**src/rtl/mem_types_pkg.sv**
```systemverilog
// Shared memory-side types: RAM handshake state, data word, arbiter state/grant codes
// and the packed command that the arbiter presents to the RAM.
package mem_types_pkg;

  localparam int unsigned WORD_W = 32;

  typedef logic [WORD_W-1:0] word_t;

  typedef enum logic [1:0] {
    FREE   = 2'd0,
    BUSY   = 2'd1,
    ACCESS = 2'd2,
    ERROR  = 2'd3
  } ramstate_t;

  // Arbiter FSM encoding kept as plain constants for older tools that consume it.
  typedef logic [1:0] arb_state_t;
  localparam arb_state_t IDLE    = 2'd0;
  localparam arb_state_t SERVE_I = 2'd1;
  localparam arb_state_t SERVE_D = 2'd2;
  localparam arb_state_t RESP    = 2'd3;

  typedef logic arb_grant_t;
  localparam arb_grant_t ICACHE = 1'b0;
  localparam arb_grant_t DCACHE = 1'b1;

  // Command held on the RAM port for the whole serve window.
  typedef struct packed {
    logic  ren;
    logic  wen;
    word_t addr;
    word_t store;
  } mem_cmd_t;

endpackage

```
**src/rtl/rr_arbiter2.sv**
```systemverilog
// Two-way arbiter between icache and dcache: combinational grant, registered last
// winner for round-robin tie breaking, optional fixed dcache priority.
module rr_arbiter2
  import mem_types_pkg::*;
#(
  parameter bit FIXED_DPRIO = 1'b0
) (
  input  logic       clk,
  input  logic       rst,
  input  logic       req_icache,
  input  logic       req_dcache,
  input  logic       update,
  output logic       any_c,
  output arb_grant_t grant_c
);

  arb_grant_t last_grant;

  assign any_c = req_icache | req_dcache;

  // Pick a winner; on a tie either dcache is forced or the previous loser goes next.
  always_comb begin
    grant_c = ICACHE;
    if (req_dcache && !req_icache) begin
      grant_c = DCACHE;
    end else if (req_dcache && req_icache) begin
      grant_c = (FIXED_DPRIO || (last_grant == ICACHE)) ? DCACHE : ICACHE;
    end
  end

  // Remember who was granted last; reset favours dcache on the first tie.
  always_ff @(posedge clk) begin
    if (rst) begin
      last_grant <= ICACHE;
    end else if (update && any_c) begin
      last_grant <= grant_c;
    end
  end

endmodule

```
**src/rtl/mem_arbiter.sv**
```systemverilog
// Icache/dcache to RAM controller: grants one requester at a time, holds the RAM
// command until ACCESS/ERROR or watchdog expiry, then returns data with a done pulse.
module mem_arbiter
  import mem_types_pkg::*;
#(
  parameter bit          FIXED_DPRIO    = 1'b0,
  parameter int unsigned TIMEOUT_CYCLES = 1024,
  parameter int unsigned CNT_W          = 11
) (
  input  logic      CLK,
  input  logic      RST,
  input  logic      i_req,
  input  word_t     i_addr,
  output logic      i_done,
  output word_t     i_load,
  input  logic      d_ren,
  input  logic      d_wen,
  input  word_t     d_addr,
  input  word_t     d_store,
  output logic      d_done,
  output word_t     d_load,
  output logic      err,
  output logic      memREN,
  output logic      memWEN,
  output word_t     memaddr,
  output word_t     memstore,
  input  ramstate_t ramstate,
  input  word_t     ramload
);

  localparam bit               TO_EN   = (TIMEOUT_CYCLES != 0);
  localparam logic [CNT_W-1:0] TO_LAST = CNT_W'(TIMEOUT_CYCLES - 32'd1);

  arb_state_t       state;
  arb_state_t       state_nxt;
  logic [CNT_W-1:0] cnt;
  logic [CNT_W-1:0] cnt_nxt;
  mem_cmd_t         cmd;
  mem_cmd_t         cmd_nxt;
  logic             i_done_nxt;
  logic             d_done_nxt;
  word_t            i_load_nxt;
  word_t            d_load_nxt;
  logic             err_nxt;
  logic             grant_en_c;
  logic             any_c;
  arb_grant_t       grant_c;
  logic             timeout_c;

  rr_arbiter2 #(
    .FIXED_DPRIO(FIXED_DPRIO)
  ) u_arb (
    .clk       (CLK),
    .rst       (RST),
    .req_icache(i_req),
    .req_dcache(d_ren | d_wen),
    .update    (grant_en_c),
    .any_c     (any_c),
    .grant_c   (grant_c)
  );

  assign timeout_c = TO_EN && (cnt == TO_LAST);

  // Next state and next registered outputs.
  always_comb begin
    state_nxt  = state;
    cnt_nxt    = '0;
    cmd_nxt    = cmd;
    i_done_nxt = 1'b0;
    d_done_nxt = 1'b0;
    i_load_nxt = '0;
    d_load_nxt = '0;
    err_nxt    = 1'b0;
    grant_en_c = 1'b0;
    case (state)
      IDLE: begin
        cmd_nxt = '0;
        if (any_c) begin
          grant_en_c = 1'b1;
          if (grant_c == DCACHE) begin
            // A write wins over a simultaneous read request.
            state_nxt     = SERVE_D;
            cmd_nxt.addr  = d_addr;
            cmd_nxt.wen   = d_wen;
            cmd_nxt.ren   = ~d_wen;
            cmd_nxt.store = d_wen ? d_store : '0;
          end else begin
            state_nxt    = SERVE_I;
            cmd_nxt.addr = i_addr;
            cmd_nxt.ren  = 1'b1;
          end
        end
      end
      SERVE_I, SERVE_D: begin
        cnt_nxt = cnt + CNT_W'(1);
        if ((ramstate == ACCESS) || (ramstate == ERROR) || timeout_c) begin
          // Completion has priority over the watchdog; anything but ACCESS is an error.
          state_nxt = RESP;
          cmd_nxt   = '0;
          cnt_nxt   = '0;
          err_nxt   = (ramstate != ACCESS);
          if (state == SERVE_I) begin
            i_done_nxt = 1'b1;
            if (ramstate == ACCESS) i_load_nxt = ramload;
          end else begin
            d_done_nxt = 1'b1;
            if ((ramstate == ACCESS) && cmd.ren) d_load_nxt = ramload;
          end
        end
      end
      RESP: begin
        state_nxt = IDLE;
        cmd_nxt   = '0;
      end
      default: begin
        state_nxt = IDLE;
        cmd_nxt   = '0;
      end
    endcase
  end

  // State, watchdog and output registers.
  always_ff @(posedge CLK) begin
    if (RST) begin
      state  <= IDLE;
      cnt    <= '0;
      cmd    <= '0;
      i_done <= 1'b0;
      d_done <= 1'b0;
      i_load <= '0;
      d_load <= '0;
      err    <= 1'b0;
    end else begin
      state  <= state_nxt;
      cnt    <= cnt_nxt;
      cmd    <= cmd_nxt;
      i_done <= i_done_nxt;
      d_done <= d_done_nxt;
      i_load <= i_load_nxt;
      d_load <= d_load_nxt;
      err    <= err_nxt;
    end
  end

  assign memREN   = cmd.ren;
  assign memWEN   = cmd.wen;
  assign memaddr  = cmd.addr;
  assign memstore = cmd.store;

endmodule
```
**config.mk**
```make
export PLATFORM = asap7
export DESIGN_NAME = mem_arbiter
export DESIGN_NICKNAME = d
export VERILOG_FILES = /design/src/rtl/mem_types_pkg.sv /design/src/rtl/rr_arbiter2.sv /design/src/rtl/mem_arbiter.sv
export SDC_FILE = /design/constraint.sdc
export NUM_CORES = 1
export LEC_CHECK = 0
export ABC_AREA = 1
export BUFFER_PORTS_ARGS = -buffer_cell BUFx2_ASAP7_75t_R
export CAP_MARGIN = 40
export CORE_ASPECT_RATIO = 1.75
export CORE_MARGIN = 0.5
export CORE_UTILIZATION = 52
export CORNER = TC
export CTS_BUF_LIST = BUFx8_ASAP7_75t_R
export CTS_CLUSTER_DIAMETER = 50
export CTS_CLUSTER_SIZE = 12
export DETAILED_ROUTE_END_ITERATION = 16
export PLACE_DENSITY_LB_ADDON = 0.2
export SETUP_SLACK_MARGIN = 5.0
export SLEW_MARGIN = 40
export SYNTH_ARGS = -nofsm -noshare
export SYNTH_HDL_FRONTEND = slang
export SYNTH_HIERARCHICAL = 1
export SYNTH_MINIMUM_KEEP_SIZE = 0
export SYNTH_SLANG_ARGS = --single-unit
```
**constraint.sdc**
```tcl
# times in ps, capacitances in fF
create_clock -name CLK -period 325 [get_ports CLK]
set_input_delay 65 -clock CLK [delete_from_list [all_inputs] [get_ports CLK]]
set_output_delay 65 -clock CLK [all_outputs]
set_load 2 [all_outputs]
```
==> impl_metrics.toml, run 1 <==
[power]
ir_drop_uv = 6177
p_sw_w = 0.0004729
swShare = 0.3205
p_int_w = 0.001002
power.density_mw_per_mm2 = 13070
clkPwrFrac = 0.291
combPwrFrac = 0.254
pwr-share-seq = 0.455
p_leak_nw = 96.21

[global_route]
grt_max_degree = 43
grt_pass1_vias = 6320
use_m2 = 0.1767
grt-ovfl-total = 0
grt_first_pass_wirelength_um = 2660
grt.total_usage = 0.1015
m3_usage = 0.2229
top_usage_layer = "M3"
use_m4 = 0.04487

[sta]
setup_tns_ps = 0
hold-worst-slack_ps = 20.72
slew_violations = 0
finalSetupViolCount = 0
fin_skew_ps = 3.788
rsz0062_at_grt = "no"
tightest_slew_ps = 113.9
final.min_clock_period_ps = 292.5
fin_crit_sh = 0.9000
max_freq_mhz = 3419
layout_setup_ws_ps = 32.50
hold_viol = 0
maxSlewHeadroom = 0.6441

[yosys]
synthSimpleGateAreaFrac = 0.1803
syn_area_um2 = 88.47
syn_inst = 655
syn_nets = 790
synth-compound-area-share = 0.1696
synthAdderAreaFrac = 0
yosysSeqAreaShare = 0.4845
synth_comb_area_leader = "simple AND/OR/NAND/NOR gates"
synth_cell_types = 29
yosysWarnings = 33
ys_ff_latch = 147
syn_avg_cell_area_um2 = 0.1351
synth_xor_xnor_area_share = 0.01088

[floorplan]
fp.dieW_um = 10.86
die_area_um2 = 198.2
fp.dieH_um = 18.26
fp.coreArea_um2 = 166.3
pin_count = 268
start_util = 0.5321
rows = 63

[worst_setup_path]
crit_fanout = 42
arrival_ps = 337
critPathCaptureType = "flip-flop"
path_class = "reg2reg"
worstRegToRegCells = 7
critPathRequiredTime_ps = 369
rrSetupSlack_ps = 33
start_kind = "flip-flop"

[clock_network]
postCtsHoldBufs = 0
cts_root_buf = "BUFx8"
clock_path_buffers = 2
cts_buffers = 17
cts_tree = "built"
cts_sinks = 147
clkTransAtPathRegs_ps = 16
htreeDepth = 4
cts_resized = 0
postCtsSetupRepairBufs = 0
clock_latency_ps = 62

[status]
status = "finished clean"

[detailed_routing]
drt_iter0_markers = 117
postRouteAntennaNets = 0
drc = 0
wl_per_cell_um = 1.502
avgViaCountPerCell = 5.578
finalWirelength_um = 1591
drtPass1Iterations = 4
vias = 5907

[place]
dpl.hpwl_um = 1299
portBuffers = 267
place_ws_ps = 38.51
gp_congestion = 0.5672

[min_path]
whs_path_depth = 3
hold_class = "in2reg"

[finish]
final_layout_size_suffix_gt1_frac = 0.3934
seqCellArea_um2 = 42.87
multi_input_area_um2 = 31.92
nNetsFinal = 1055
num_antenna_cells = 0
syn_to_final_growth_pct = 27.62
n_fill_cell = 901

[flow_run]
cap_violations = 0
-- power groups by stage --
stage | Sequential (W) | Clock [W] | Combinational, W
floorplan | 0.000683 | 0 | 0.000324
global placement | 0.000690 | 0 | 0.000374
detailed placement | 0.000691 | 0 | 0.000377
CTS | 0.000672 | 0.000434 | 0.000378
global route | 0.000675 | 0.000451 | 0.000393
finish | 0.000672 | 0.000429 | 0.000375
-- registers in the layout, indices dropped and copies added, names as in the netlist --
signal and cells:
i_load 32, i_done 1, d_load 32, memaddr 32, memREN 1, err 1, memWEN 1, memstore 32
cnt 11, d_done 1, state 2, u_arb/last_grant 1
-- cell type report --
cell class / count / area share
Inverter: 209 / 0.08122
Timing Repair Buffer: 278 / 0.1840
Clock inverter: 12 / 0.008910
Clock buffer: 20 / 0.03099
Multi-Input combinational cell: 267 / 0.2827
Sequential cell: 147 / 0.3796
Tap cell: 126 / 0.03254
-- cells in the final DEF, fill, tap and decap left out, types with 2 or more instances in the layout --
| cell | Yosys | layout |
|---|---|---|
| AOI21x1 | 37 | 37 |
| BUFx6f | 7 | 6 |
| XOR2x2 | 4 | 4 |
| INVx6 | 0 | 3 |
| OAI22x1 | 64 | 64 |
| OR3x1 | 2 | 2 |
| AO21x1 | 5 | 5 |
| BUFx3 | 5 | 5 |
| OR2x2 | 2 | 2 |
| INVx1 | 207 | 209 |
| NOR2x1 | 49 | 49 |
| OAI21x1 | 7 | 7 |
| NOR2x2 | 3 | 3 |
| AND3x1 | 2 | 2 |
| AND2x2 | 39 | 39 |
| DFFHQNx1 | 147 | 147 |
| BUFx8 | 0 | 20 |
| NAND2x1 | 8 | 8 |
| INVx4 | 0 | 5 |
| BUFx2 | 10 | 267 |
| INVx2 | 2 | 3 |
| XNOR2x2 | 2 | 2 |
| NOR3x1 | 34 | 34 |
| NAND2x2 | 4 | 4 |
-- final timing paths --
path | from | end
min | d_store[11] | memstore[11]$_SDFFE_PP0P_
max | cnt[4]$_SDFF_PP0_ | memstore[27]$_SDFFE_PP0P_
max reg2reg | cnt[4]$_SDFF_PP0_ | memstore[27]$_SDFFE_PP0P_
min reg2reg | memstore[15]$_SDFFE_PP0P_ | memstore[15]$_SDFFE_PP0P_
-- synth_stat cells --
| cell type | n | area, µm² |
|---|---|---|
| OAI21x1 | 7 | 0.8165 |
| OAI22x1 | 64 | 9.331 |
| INVx1 | 207 | 9.054 |
| BUFx6f | 7 | 1.021 |
| NOR2x1 | 49 | 4.287 |
| NAND2x1 | 8 | 0.6998 |
| AND2x2 | 39 | 3.412 |
| BUFx4f | 1 | 0.1166 |
| OR3x1 | 2 | 0.1750 |
| INVx2 | 2 | 0.1166 |
| XNOR2x2 | 2 | 0.3208 |
| OR4x1 | 1 | 0.1021 |
| BUFx2 | 10 | 0.7290 |
| AND3x4 | 1 | 0.2041 |
| AND3x1 | 2 | 0.1750 |
| NAND2x2 | 4 | 0.5832 |
| AND2x4 | 1 | 0.1458 |
| AOI21x1 | 37 | 4.316 |
| DFFHQNx1 | 147 | 42.87 |
| NOR2x2 | 3 | 0.4374 |
| AND4x1 | 1 | 0.1021 |
| BUFx3 | 5 | 0.4374 |
| AO21x1 | 5 | 0.4374 |
| OA21x2 | 1 | 0.1021 |
| OR2x2 | 2 | 0.1750 |
| BUFx12f | 8 | 2.100 |
| NOR3x1 | 34 | 5.453 |
| XOR2x2 | 4 | 0.6415 |
| BUFx5 | 1 | 0.1166 |
-- worst max-delay path: stages (launching register included) --
cell and delay [ps]:
DFFHQNx1 68, NOR2x1 29, NAND2x1 25, NOR2x2 19, AOI21x1 30, NAND2x2 17
BUFx6f 35, OAI22x1 25
-- metal layers --
layer | share of wire | vias up | wire [µm]
M1 | - | 2486 | -
M5 | 0.060 | 0 | 95
M2 | 0.31 | 2901 | 496
M6 | 0 | 0 | 0
M4 | 0.10 | 141 | 160
M3 | 0.53 | 379 | 839
M7 | 0 | - | 0
-- kinds of logic (layout without fill, tap and decap cells) --
logic type | Yosys count | count (layout)
buf+inv | 241 | 519
flops | 147 | 147
simple gates | 147 | 147
compound gates | 114 | 114
xor+xnor | 6 | 6
-- metrics by stage --
stage | cell area (µm²) | util | total power [W] | std cells
final | 112.9 | 0.6791 | 0.001475 | 1059
after detailed placement | 108.4 | 0.6520 | 0.001068 | 1027
after CTS | 112.9 | 0.6791 | 0.001485 | 1059
after global placement | 108.4 | 0.6520 | 0.001063 | 1027
after global routing | 112.9 | 0.6791 | 0.001518 | 1059
after floorplan | 88.47 | - | 0.001007 | 655
(Power assumes the default switching activity.)
==> run 2, diff against run 1 <==
CORE_UTILIZATION = 47   (was 52)
clock period = 234 ps   (was 325 ps; I/O delays follow)
==> impl_metrics.toml, run 2 (synthesis gave the netlist of run 1 again) <==
[power]
ir_drop_uv = 10340
p_leak_nw = 111.0
power.density_mw_per_mm2 = 17740

[worst_setup_path]
crit_fanout = 28
rrSetupSlack_ps = -9
start_kind = "flip-flop"
reg2reg_to = "memstore[25]$_SDFFE_PP0P_"
path_class = "reg2reg"
critPathCaptureType = "flip-flop"
worstRegToRegCells = 7
arrival_ps = 290
r2r_start = "cnt[1]$_SDFF_PP0_"
critPathRequiredTime_ps = 281

[clock_network]
cts_buffers = 17
clock_latency_ps = 63
cts_sinks = 147
cts_root_buf = "BUFx8"
cts_tree = "built"
clock_path_buffers = 2
clkTransAtPathRegs_ps = 15
htreeDepth = 4

[floorplan]
pin_count = 268
fp.dieW_um = 11.37
start_util = 0.4742
die_area_um2 = 217.7
rows = 67
fp.dieH_um = 19.15
fp.coreArea_um2 = 186.6

[sta]
hold-worst-slack_ps = 2.966
fin_crit_sh = 1.041
finalSetupViolCount = 56
fin_skew_ps = 4.576
final.min_clock_period_ps = 243.5
layout_setup_ws_ps = -9.491
maxSlewHeadroom = 0.7825
tightest_slew_ps = 69.60
setup_tns_ps = -241.2
hold_viol = 0
slew_violations = 0
rsz0062_at_grt = "yes"
max_freq_mhz = 4107

[status]
status = "finished, violations left"
violations = "setup timing"

[detailed_routing]
drc = 0
drtPass1Iterations = 4
avgViaCountPerCell = 5.367
drt_iter0_markers = 69
wl_per_cell_um = 1.486
finalWirelength_um = 1672
vias = 6038
postRouteAntennaNets = 0

[finish]
final_cell_mix = "BUFx2, INVx1, DFFHQNx1"
nNetsFinal = 1114
n_fill_cell = 1019
layout_commonest_cell = "BUFx2"
num_antenna_cells = 0
multi_input_area_um2 = 32.47
seqCellArea_um2 = 42.87
final_layout_size_suffix_gt1_frac = 0.4410
syn_to_final_growth_pct = 36.06

[place]
portBuffers = 267
gp_congestion = 0.5416
dpl.hpwl_um = 1299

[min_path]
worstHoldStart = "d_store[2]"
whs_path_depth = 3
hold_class = "in2reg"
hold-path-endpoint = "memstore[2]$_SDFFE_PP0P_"

[global_route]
grt_pass1_vias = 5969
grt_first_pass_wirelength_um = 2530
grt.total_usage = 0.09150
grt_max_degree = 35
grt-ovfl-total = 0

[flow_run]
cap_violations = 0
[run 2: cell count changes in the layout (fill, tap and decap cells not counted), moves of 3 or more]
cell / previous run / this run
INVx4: 5 / 1
BUFx6f: 6 / 18
BUFx2: 267 / 280
NOR2x2: 3 / 8
INVx6: 3 / 0
NOR2x1: 49 / 44
BUFx3: 5 / 30
BUFx12f: 0 / 6
INVx2: 3 / 6
INVx3: 1 / 5
[run 2: power breakdown]
group / internal (W) / switching (W) / total, W / leakage [nW]
combinational: 0.000290 / 0.000347 / 0.000637 / 73.0
sequential: 0.000875 / 0.0000513 / 0.000927 / 32.4
clock: 0.000304 / 0.000268 / 0.000572 / 5.54
[run 2: worst max-delay path, cell delays in order (launching register included)]
cell and delay [ps]:
DFFHQNx1 62, NOR2x2 23, NAND2x2 21, NOR2x2 15, AOI21x1 20, NAND2x2 21
BUFx12f 30, OAI22x1 19
[run 2: area by class of cell]
type,instances,share of cell area
multi-input cells,267,0.2697
flip-flops and latches,147,0.3561
clock inverters,11,0.006298
repair buffers,337,0.2299
inverters,209,0.07643
clock buffers,20,0.02907
well taps,134,0.03246
[run 2: repair_timing]
action | CTS | global route
resized for setup | 5 | 46
pin swaps | 25 | 15
gates cloned | 0 | 10
hold buffers | 0 | 13
setup endpoints to repair | 98 | 141
setup buffers | 1 | 7
hold endpoints to repair | 0 | 13
[run 2: per-layer routing]
metal,up-vias,global-route usage,wire length [µm]
M1,2603,-,-
M2,2928,0.1632,517
M3,362,0.1997,898
M4,145,0.03745,160
M5,0,0.04276,96
M6,0,0,0
M7,-,0,0
[run 2: worst max-delay path by stage]
stage / depth (start not counted) / to / start
after detailed placement: 8 / memstore[24]$_SDFFE_PP0P_ / d_wen
after global placement: 8 / memstore[22]$_SDFFE_PP0P_ / d_wen
after floorplan: 8 / memaddr[0]$_SDFFE_PP0P_ / cnt[4]$_SDFF_PP0_
after CTS: 7 / memstore[12]$_SDFFE_PP0P_ / cnt[3]$_SDFF_PP0_
after global routing: 6 / memstore[12]$_SDFFE_PP0P_ / state[1]$_SDFFE_PP0P_
final: 7 / memstore[25]$_SDFFE_PP0P_ / cnt[1]$_SDFF_PP0_
[run 2: through the flow]
stage               cells    util  total power [W]  area [µm²]  setup slack (ps)
floorplan             655       -         0.001401       88.73            -18.87
global placement     1063  0.5982         0.001531       111.6            -25.52
detailed placement   1063  0.5982         0.001533       111.6            -25.79
CTS                  1095  0.6230         0.002099       116.2            -3.737
global route         1125  0.6452         0.002197       120.4            -13.55
finish               1125  0.6452         0.002136       120.4            -9.491
